==> src/rtl/mul_pipe_if.sv <==
// Request/response handshake bundle for mul_pipe: issue side (in_*) and writeback side (out_*).
// The issuing/consuming logic uses the master modport and the multiplier uses the slave modport.
interface mul_pipe_if #(
    parameter int WIDTH = 32,
    parameter int TAG_W = 4
);
    logic             in_valid;
    logic             in_ready;
    logic [1:0]       op;
    logic [WIDTH-1:0] a;
    logic [WIDTH-1:0] b;
    logic [TAG_W-1:0] tag;
    logic             out_valid;
    logic             out_ready;
    logic [WIDTH-1:0] c;
    logic [TAG_W-1:0] out_tag;

    modport master (
        output in_valid, op, a, b, tag, out_ready,
        input  in_ready, out_valid, c, out_tag
    );

    modport slave (
        input  in_valid, op, a, b, tag, out_ready,
        output in_ready, out_valid, c, out_tag
    );
endinterface

==> src/rtl/mul_pipe.sv <==
// Pipelined RV32M-style multiplier (MUL/MULH/MULHSU/MULHU) with valid/ready on both sides and tag pass-through.
// Optional macro MUL_PIPE_STATS_EN adds ops_done / stall_cycles counters.
module mul_pipe #(
    parameter int WIDTH  = 32,
    parameter int STAGES = 3,
    parameter int TAG_W  = 4
) (
    input  logic        clock,
    input  logic        rstn,
    input  logic        flush,
    mul_pipe_if.slave   bus
`ifdef MUL_PIPE_STATS_EN
    ,
    output logic [31:0] ops_done,
    output logic [31:0] stall_cycles
`endif
);

    logic [STAGES:1] v;
    logic [STAGES:1] adv;
    logic            accept;

    // Low 2*WIDTH bits of the (WIDTH+1)x(WIDTH+1) signed product equal this modular product.
    function automatic logic [WIDTH-1:0] mul_res(input logic [1:0] sel,
                                                 input logic [WIDTH-1:0] x,
                                                 input logic [WIDTH-1:0] y);
        logic [2*WIDTH-1:0] xe;
        logic [2*WIDTH-1:0] ye;
        logic [2*WIDTH-1:0] prod;
        logic               xs;
        logic               ys;
        xs   = (sel == 2'b01 || sel == 2'b10) & x[WIDTH-1];
        ys   = (sel == 2'b01) & y[WIDTH-1];
        xe   = {{WIDTH{xs}}, x};
        ye   = {{WIDTH{ys}}, y};
        prod = xe * ye;
        return (sel == 2'b00) ? prod[WIDTH-1:0] : prod[2*WIDTH-1:WIDTH];
    endfunction

    // Advance chain resolves from the output back toward stage 1 so bubbles collapse.
    always_comb begin
        adv         = '0;
        adv[STAGES] = v[STAGES] & bus.out_ready;
        for (int i = STAGES - 1; i >= 1; i--) begin
            adv[i] = v[i] & (~v[i+1] | adv[i+1]);
        end
    end

    assign bus.in_ready  = ~flush & (~v[1] | adv[1]);
    assign accept        = bus.in_valid & bus.in_ready;
    assign bus.out_valid = v[STAGES];

    always_ff @(posedge clock or negedge rstn) begin
        if (!rstn) begin
            v <= '0;
        end else if (flush) begin
            v <= '0;
        end else begin
            v[1] <= accept | (v[1] & ~adv[1]);
            for (int i = 2; i <= STAGES; i++) begin
                v[i] <= adv[i-1] | (v[i] & ~adv[i]);
            end
        end
    end

    generate
        if (STAGES == 1) begin : g_one
            logic [WIDTH-1:0] c_q;
            logic [TAG_W-1:0] tag_q;

            always_ff @(posedge clock or negedge rstn) begin
                if (!rstn) begin
                    c_q   <= '0;
                    tag_q <= '0;
                end else if (accept) begin
                    c_q   <= mul_res(bus.op, bus.a, bus.b);
                    tag_q <= bus.tag;
                end
            end

            assign bus.c       = c_q;
            assign bus.out_tag = tag_q;
        end else begin : g_multi
            logic [1:0]       op_q;
            logic [WIDTH-1:0] a_q;
            logic [WIDTH-1:0] b_q;
            logic [TAG_W-1:0] tag1_q;
            logic [WIDTH-1:0] res_q  [2:STAGES];
            logic [TAG_W-1:0] rtag_q [2:STAGES];

            always_ff @(posedge clock or negedge rstn) begin
                if (!rstn) begin
                    op_q   <= '0;
                    a_q    <= '0;
                    b_q    <= '0;
                    tag1_q <= '0;
                end else if (accept) begin
                    op_q   <= bus.op;
                    a_q    <= bus.a;
                    b_q    <= bus.b;
                    tag1_q <= bus.tag;
                end
            end

            always_ff @(posedge clock or negedge rstn) begin
                if (!rstn) begin
                    for (int i = 2; i <= STAGES; i++) begin
                        res_q[i]  <= '0;
                        rtag_q[i] <= '0;
                    end
                end else begin
                    if (adv[1]) begin
                        res_q[2]  <= mul_res(op_q, a_q, b_q);
                        rtag_q[2] <= tag1_q;
                    end
                    for (int i = 3; i <= STAGES; i++) begin
                        if (adv[i-1]) begin
                            res_q[i]  <= res_q[i-1];
                            rtag_q[i] <= rtag_q[i-1];
                        end
                    end
                end
            end

            assign bus.c       = res_q[STAGES];
            assign bus.out_tag = rtag_q[STAGES];
        end
    endgenerate

`ifdef MUL_PIPE_STATS_EN
    // Statistics survive flush; only reset clears them.
    always_ff @(posedge clock or negedge rstn) begin
        if (!rstn) begin
            ops_done     <= '0;
            stall_cycles <= '0;
        end else begin
            if (bus.out_valid & bus.out_ready) begin
                ops_done <= ops_done + 32'd1;
            end
            if (bus.out_valid & ~bus.out_ready) begin
                stall_cycles <= stall_cycles + 32'd1;
            end
        end
    end
`endif

endmodule

==> src/flat_wrapper.sv <==
// flat-port wrapper written by rule: the top's interface ports become plain ports
module mul_pipe_flat 
#(
    parameter int WIDTH  = 32,
    parameter int STAGES = 3,
    parameter int TAG_W  = 4
)
  (clock, rstn, flush, bus_in_valid, bus_op, bus_a, bus_b, bus_tag, bus_out_ready, bus_in_ready, bus_out_valid, bus_c, bus_out_tag);
  mul_pipe_if #(.WIDTH(WIDTH), .TAG_W(TAG_W)) bus_i ();
  input  logic clock;
  input  logic rstn;
  input  logic flush;
  input wire logic [$bits(bus_i.in_valid)-1:0] bus_in_valid;
  input wire logic [$bits(bus_i.op)-1:0] bus_op;
  input wire logic [$bits(bus_i.a)-1:0] bus_a;
  input wire logic [$bits(bus_i.b)-1:0] bus_b;
  input wire logic [$bits(bus_i.tag)-1:0] bus_tag;
  input wire logic [$bits(bus_i.out_ready)-1:0] bus_out_ready;
  output wire logic [$bits(bus_i.in_ready)-1:0] bus_in_ready;
  output wire logic [$bits(bus_i.out_valid)-1:0] bus_out_valid;
  output wire logic [$bits(bus_i.c)-1:0] bus_c;
  output wire logic [$bits(bus_i.out_tag)-1:0] bus_out_tag;
  assign bus_i.in_valid = bus_in_valid;
  assign bus_i.op = bus_op;
  assign bus_i.a = bus_a;
  assign bus_i.b = bus_b;
  assign bus_i.tag = bus_tag;
  assign bus_i.out_ready = bus_out_ready;
  assign bus_in_ready = bus_i.in_ready;
  assign bus_out_valid = bus_i.out_valid;
  assign bus_c = bus_i.c;
  assign bus_out_tag = bus_i.out_tag;
  mul_pipe #(.WIDTH(WIDTH), .STAGES(STAGES), .TAG_W(TAG_W)) u_core (.clock(clock), .rstn(rstn), .flush(flush), .bus(bus_i));
endmodule
==> config.mk <==
export PLATFORM = asap7
export DESIGN_NAME = mul_pipe_flat
export DESIGN_NICKNAME = d
export VERILOG_FILES = /design/src/rtl/mul_pipe_if.sv /design/src/rtl/mul_pipe.sv /design/src/flat_wrapper.sv
export SDC_FILE = /design/constraint.sdc
export NUM_CORES = 2
export LEC_CHECK = 0
export BUFFER_PORTS_ARGS = -buffer_cell BUFx2_ASAP7_75t_R
export CAP_MARGIN = 25
export CORE_AREA = 1 1 49.2 54.2
export CORNER = BC
export CTS_CLUSTER_DIAMETER = 50
export DETAILED_ROUTE_END_ITERATION = 10
export DIE_AREA = 0 0 50.2 55.2
export GPL_ROUTABILITY_DRIVEN = 0
export PLACE_DENSITY = 0.42
export SLEW_MARGIN = 0
export SYNTH_ARGS = -nofsm -noshare
export SYNTH_HDL_FRONTEND = slang
export SYNTH_SLANG_ARGS = --single-unit
==> constraint.sdc <==
# times in ps, capacitances in fF
create_clock -name clock -period 1090 [get_ports clock]
set_input_delay 218 -clock clock [delete_from_list [all_inputs] [get_ports clock]]
set_output_delay 218 -clock clock [all_outputs]
set_load 5 [all_outputs]
== Word level (Yosys, flattened, before mapping) ==
Cells that the tools add are included.

* Reduce and logical (&&, ||, !) cells: 2
* $mul: 1
* Bitwise logic cells: 23
* Equal/unequal tests: 2
* Multiplexer cells: 2

{| class="wikitable"
|+ Operators with widths
! kind !! number
|-
| multiplier 33 x 33 -> 64 bit || 1
|-
| two-way mux 32 bit || 1
|-
| AND 1 bit || 10
|-
| NOT 1 bit || 7
|-
| bitwise OR 1 bit || 6
|-
| two-way mux 3 bit || 1
|-
| == test 2 x 1 -> 1 bit, second input constant || 1
|-
| == test 2 bit, second input constant || 1
|-
| zero test 2 bit || 1
|-
| logical OR 1 bit || 1
|}

* Input port bits: 75
* Flip-flop bits (word level): 145
* Logic and storage cells: 39
* Output and inout port bits: 38

== Depth between registers and ports, before layout ==
* Depth after elaboration: 10
* Gate-level depth with buffers: 41

== Worst setup path after synthesis ==
OpenSTA, ideal clock, no wires.

* Path kind: flip-flop to flip-flop
* Start: register u_core.g_multi.a_q[2]
* End: register u_core.g_multi.res_q[58] (netlist name)
* Required time: 1075.1 ps
* Stages on the path, launching flop included: 35
* Slack: 132.7 ps
* Setup time: 14.9 ps
* Arrival time: 942.4 ps
* Path through: DFFASRHQNx1 BUFx2 BUFx2 BUFx2 NOR2x1 FAx1 FAx1 FAx1 OR3x1 AND2x2 XOR2x2 FAx1 INVx1 FAx1 OAI22x1 OR3x1 OA31x2 AND4x1 INVx1 FAx1 INVx1 MAJx2 MAJx2 OA211x2 OA21x2 OA21x2 OAI21x1 AO21x1 AOI211x1 OA21x2 OR2x2 NAND2x1 AO21x1 XOR2x2 OA222x2

* Cells in the longest elaborated chain, start to end: 2

{| class="wikitable"
|+ RTL lines
! item !! line !! RTL
|-
| from (decl) || mul_pipe.sv:85 || <nowiki>logic [WIDTH-1:0] a_q;</nowiki>
|-
| from (signal assigned) || mul_pipe.sv:99 || <nowiki>a_q <= bus.a;</nowiki>
|-
| multiplier 33 x 33 -> 64 bit || mul_pipe.sv:36 || <nowiki>prod = xe * ye;</nowiki>
|-
| two-way mux 32 bit || mul_pipe.sv:37 || <nowiki>return (sel == 2'b00) ? prod[WIDTH-1:0] : prod[2*WIDTH-1:WIDTH];</nowiki>
|-
| to (signal, indexed assignment) || mul_pipe.sv:118 || <nowiki>res_q[i] <= res_q[i-1];</nowiki>
|-
| to (decl) || mul_pipe.sv:88 || <nowiki>logic [WIDTH-1:0] res_q [2:STAGES];</nowiki>
|}

No other way between the ends.
A chain may end at the register's enable or synchronous reset.

== Final worst setup path ==
* Start: register u_core.g_multi.a_q[7]
* End: register u_core.g_multi.res_q[58] (netlist name)

The elaborated chain is that of the path after synthesis.

==> flow_metrics.py <==
metrics = {
    "setup_path": {
        "crit_fanout": 35,
        "crit_arrival_ps": 1035,
        "path_delay_family": "adder cells",
        "cp_num_buf_inv": 6,
        "crit_type": "reg -> reg",
        "cp-end-kind": "flip-flop",
        "cp.required_ps": 1139,
        "slowest_stage": "FAx1",
        "worstSetupStartpointType": "flip-flop",
        "cpPeakStageDelay_ps": 78,
    },
    "floorplanning": {
        "row_count": 196,
        "die_area_um2": 2770,
        "die-width_um": 50.2,
        "start_util": 0.249,
        "die_height_um": 55.2,
        "core_area_um2": 2550,
        "io-pin-count": 113,
    },
    "layout": {
        "drive_gt1_frac": 0.192,
        "fin_util": 0.260,
        "fin_nets": 7130,
        "n_fill_cell": 12300,
        "synthToLayoutAreaGrowth_pct": 4.22,
        "diodes": 0,
    },
    "clock_network": {
        "hold_buffers": 0,
        "clockBufferDepth": 2,
        "ctsResizeCount": 0,
        "htree_levels": 4,
        "cts_root_buffer": "BUFx16f",
        "numCtsBuffers": 17,
        "cts.sinks": 145,
        "cts_tree": "built",
        "clk_pin_slew_ps": 16,
        "clk_latency_ps": 66,
        "postCtsSetupRepairBufs": 0,
    },
    "route": {
        "dr.first_iter.drc_count": 1015,
        "drc": 0,
        "num_vias": 43200,
        "wl_m2_um": 7270,
        "via_per_inst": 6.61,
        "m3_length_um": 8780,
        "ant_nets": 0,
        "route.m4.wl_um": 1140,
        "wl_um": 17300,
        "wl_per_cell_um": 2.65,
        "drtPass1Iterations": 4,
    },
    "sta": {
        "setup_tns_ps": 0,
        "max_slew.worst_pin.slew_ps": 216,
        "finalWorstSetupSlack_ps": 103,
        "finalCritPeriodShare": 0.905,
        "period_needed_ps": 987,
        "slew_headroom": 0.326,
        "finClkSkew_ps": 15.8,
        "slew_violations": 0,
        "fmax_mhz": 1010,
        "hold_viol_final": 0,
        "rsz0062_at_grt": "false",
        "hold_ws_ps": 39.6,
        "setup_violations": 0,
    },
    "synth": {
        "synth_seq_cells": 145,
        "synth_top_area_share": 0.330,
        "synth_cells": 5974,
        "yosysTopAreaCell": "FAx1",
        "syn_area_per_cell_um2": 0.106,
        "yosysWarnings": 1,
        "synth.distinct_cells": 43,
        "syn_area_um2": 636,
        "synth_area_leaders": "FAx1 (33%), NOR2x1 (15%), INVx1 (13%), DFFASRHQNx1 (8.6%), XNOR2x2 (5.5%)",
        "synth_seq_area_share": 0.0865,
    },
    "run": {
        "maxCapViolCount": 0,
    },
    "global_route": {
        "grt_pass1_vias": 42300,
        "track_usage": 0.0770,
        "grt_start_max_net_pins": 84,
        "globalRoute.totalOverflow": 0,
        "grt_pass1_wl_um": 26200,
    },
    "place": {
        "io_buffers": 112,
        "hpwl_um": 14900,
        "pre_cts_ws_ps": 112,
    },
    "outcome": {
        "status": "finished clean",
    },
    "min_path": {
        "hp-class": "reg -> reg",
    },
}
-- layout by cell type (no fill, tap or decap), types with 2 or more instances in the layout --
| cell | Yosys | routed |
|---|---|---|
| MAJx2 | 91 | 91 |
| CKINVDCx6p67 | 0 | 5 |
| DFFASRHQNx1 | 145 | 145 |
| OR3x1 | 77 | 77 |
| XOR2x2 | 152 | 152 |
| OA33x2 | 2 | 2 |
| XNOR2x1 | 2 | 2 |
| OR4x1 | 5 | 5 |
| CKINVDCx5p33 | 0 | 5 |
| BUFx24 | 0 | 16 |
| AOI21x1 | 17 | 17 |
| BUFx6f | 1 | 21 |
| BUFx2 | 355 | 111 |
| AO32x1 | 3 | 3 |
| AND4x1 | 5 | 5 |
| AO21x1 | 184 | 184 |
| OA211x2 | 22 | 22 |
| NAND2x1 | 111 | 111 |
| AO221x1 | 5 | 5 |
| OA222x2 | 5 | 5 |
| OA21x2 | 135 | 135 |
| AOI211x1 | 2 | 2 |
| OR2x2 | 163 | 163 |
| TIEHIx1 | 1 | 145 |
| NOR2x1 | 1085 | 1085 |
| AND3x1 | 81 | 80 |
| INVx1 | 1907 | 1907 |
| OAI22x1 | 29 | 29 |
| XNOR2x2 | 220 | 220 |
| AND2x2 | 84 | 83 |
| AO22x1 | 2 | 2 |
| OAI21x1 | 41 | 41 |
| FAx1 | 1028 | 1028 |
| NAND3x1 | 2 | 2 |
| BUFx3 | 0 | 115 |
| INVx3 | 0 | 3 |
-- worst paths after layout --
kind,start,endpoint,slack (ps),cells past startpoint
min reg2reg,u_core.g_multi.res_q[51],u_core.g_multi.res_q[51],40,1
max in group asynchronous,rstn,u_core.g_multi.rtag_q[6],742,3
min in group asynchronous,rstn,u_core.g_multi.b_q[30],172,1
min,u_core.g_multi.res_q[51],u_core.g_multi.res_q[51],40,1
max reg2reg,u_core.g_multi.a_q[7],u_core.g_multi.res_q[58],103,35
max,u_core.g_multi.a_q[7],u_core.g_multi.res_q[58],103,35
-- kinds of logic after synthesis --
kind of cell,share of synthesized area
flops,0.0865
compound gates,0.0749
other cells,0.0000688
fa+ha+maj,0.349
buf+inv,0.172
simple gates,0.223
xor+xnor,0.0947
-- layer usage --
layer,track usage,vias to the layer above,share of wire
M1,-,14400,-
M2,0.192,26900,0.42
M3,0.160,1819,0.51
M4,0.0152,99,0.066
M5,0.00661,2,0.0078
M6,0,0,0.00012
M7,0,-,0
-- per-stage QoR --
stage,cell area (um2),std cells
after floorplan,642,6118
after global placement,652,6499
after detailed placement,652,6499
after CTS,663,6531
after global routing,663,6531
final,663,6531
-- state kept, by name, summed over array words and instances (netlist names) --
name	flops
u_core.bus.c	32
u_core.g_multi.a_q	32
u_core.g_multi.b_q	32
u_core.g_multi.res_q	32
u_core.bus.out_tag	4
u_core.g_multi.rtag_q	4
u_core.g_multi.tag1_q	4
u_core.v	3
u_core.g_multi.op_q	2
-- cell type report --
cell class | instances | area, um2 | area share
Clock buffer | 17 | 7.32 | 0.0110
Multi-Input combinational cell | 3564 | 471 | 0.711
Timing Repair Buffer | 247 | 21.2 | 0.0320
Tie cell | 145 | 6.34 | 0.00957
Clock inverter | 15 | 3.76 | 0.00568
Sequential cell | 145 | 55.0 | 0.0830
Tap cell | 491 | 14.3 | 0.0216
Inverter | 1907 | 83.4 | 0.126
-- cell usage after synthesis --
| cell | count |
|---|---|
| INVx1 | 1907 |
| NOR2x1 | 1085 |
| FAx1 | 1028 |
| BUFx2 | 355 |
| XNOR2x2 | 220 |
| AO21x1 | 184 |
| OR2x2 | 163 |
| XOR2x2 | 152 |
| DFFASRHQNx1 | 145 |
| OA21x2 | 135 |
| NAND2x1 | 111 |
| MAJx2 | 91 |
| AND2x2 | 84 |
| AND3x1 | 81 |
| OR3x1 | 77 |
| OAI21x1 | 41 |
| OAI22x1 | 29 |
| OA211x2 | 22 |
| AOI21x1 | 17 |
| AND4x1 | 5 |
| AO221x1 | 5 |
| OA222x2 | 5 |
| OR4x1 | 5 |
| AO32x1 | 3 |
| AO22x1 | 2 |
| AOI211x1 | 2 |
| NAND3x1 | 2 |
| OA33x2 | 2 |
| XNOR2x1 | 2 |
| AND5x1 | 1 |
| AO211x2 | 1 |
| AO21x2 | 1 |
| AO221x2 | 1 |
| AO22x2 | 1 |
| AOI221x1 | 1 |
| AOI22x1 | 1 |
| BUFx4f | 1 |
| BUFx6f | 1 |
| OA22x2 | 1 |
| OA31x2 | 1 |
| OR4x2 | 1 |
| TIEHIx1 | 1 |
| XOR2x1 | 1 |
-- worst register-to-register path: cells and delay by family (launching register included) --
family | cells | stage delay, ps
buf+inv | 6 | 122
xor+xnor | 3 | 73
compound gates | 11 | 257
simple gates | 7 | 146
fa+ha+maj | 8 | 320
flops | 1 | 54
Power is not shown: default switching activity piles up to over one toggle a cycle in this logic, so the estimate is an artifact.
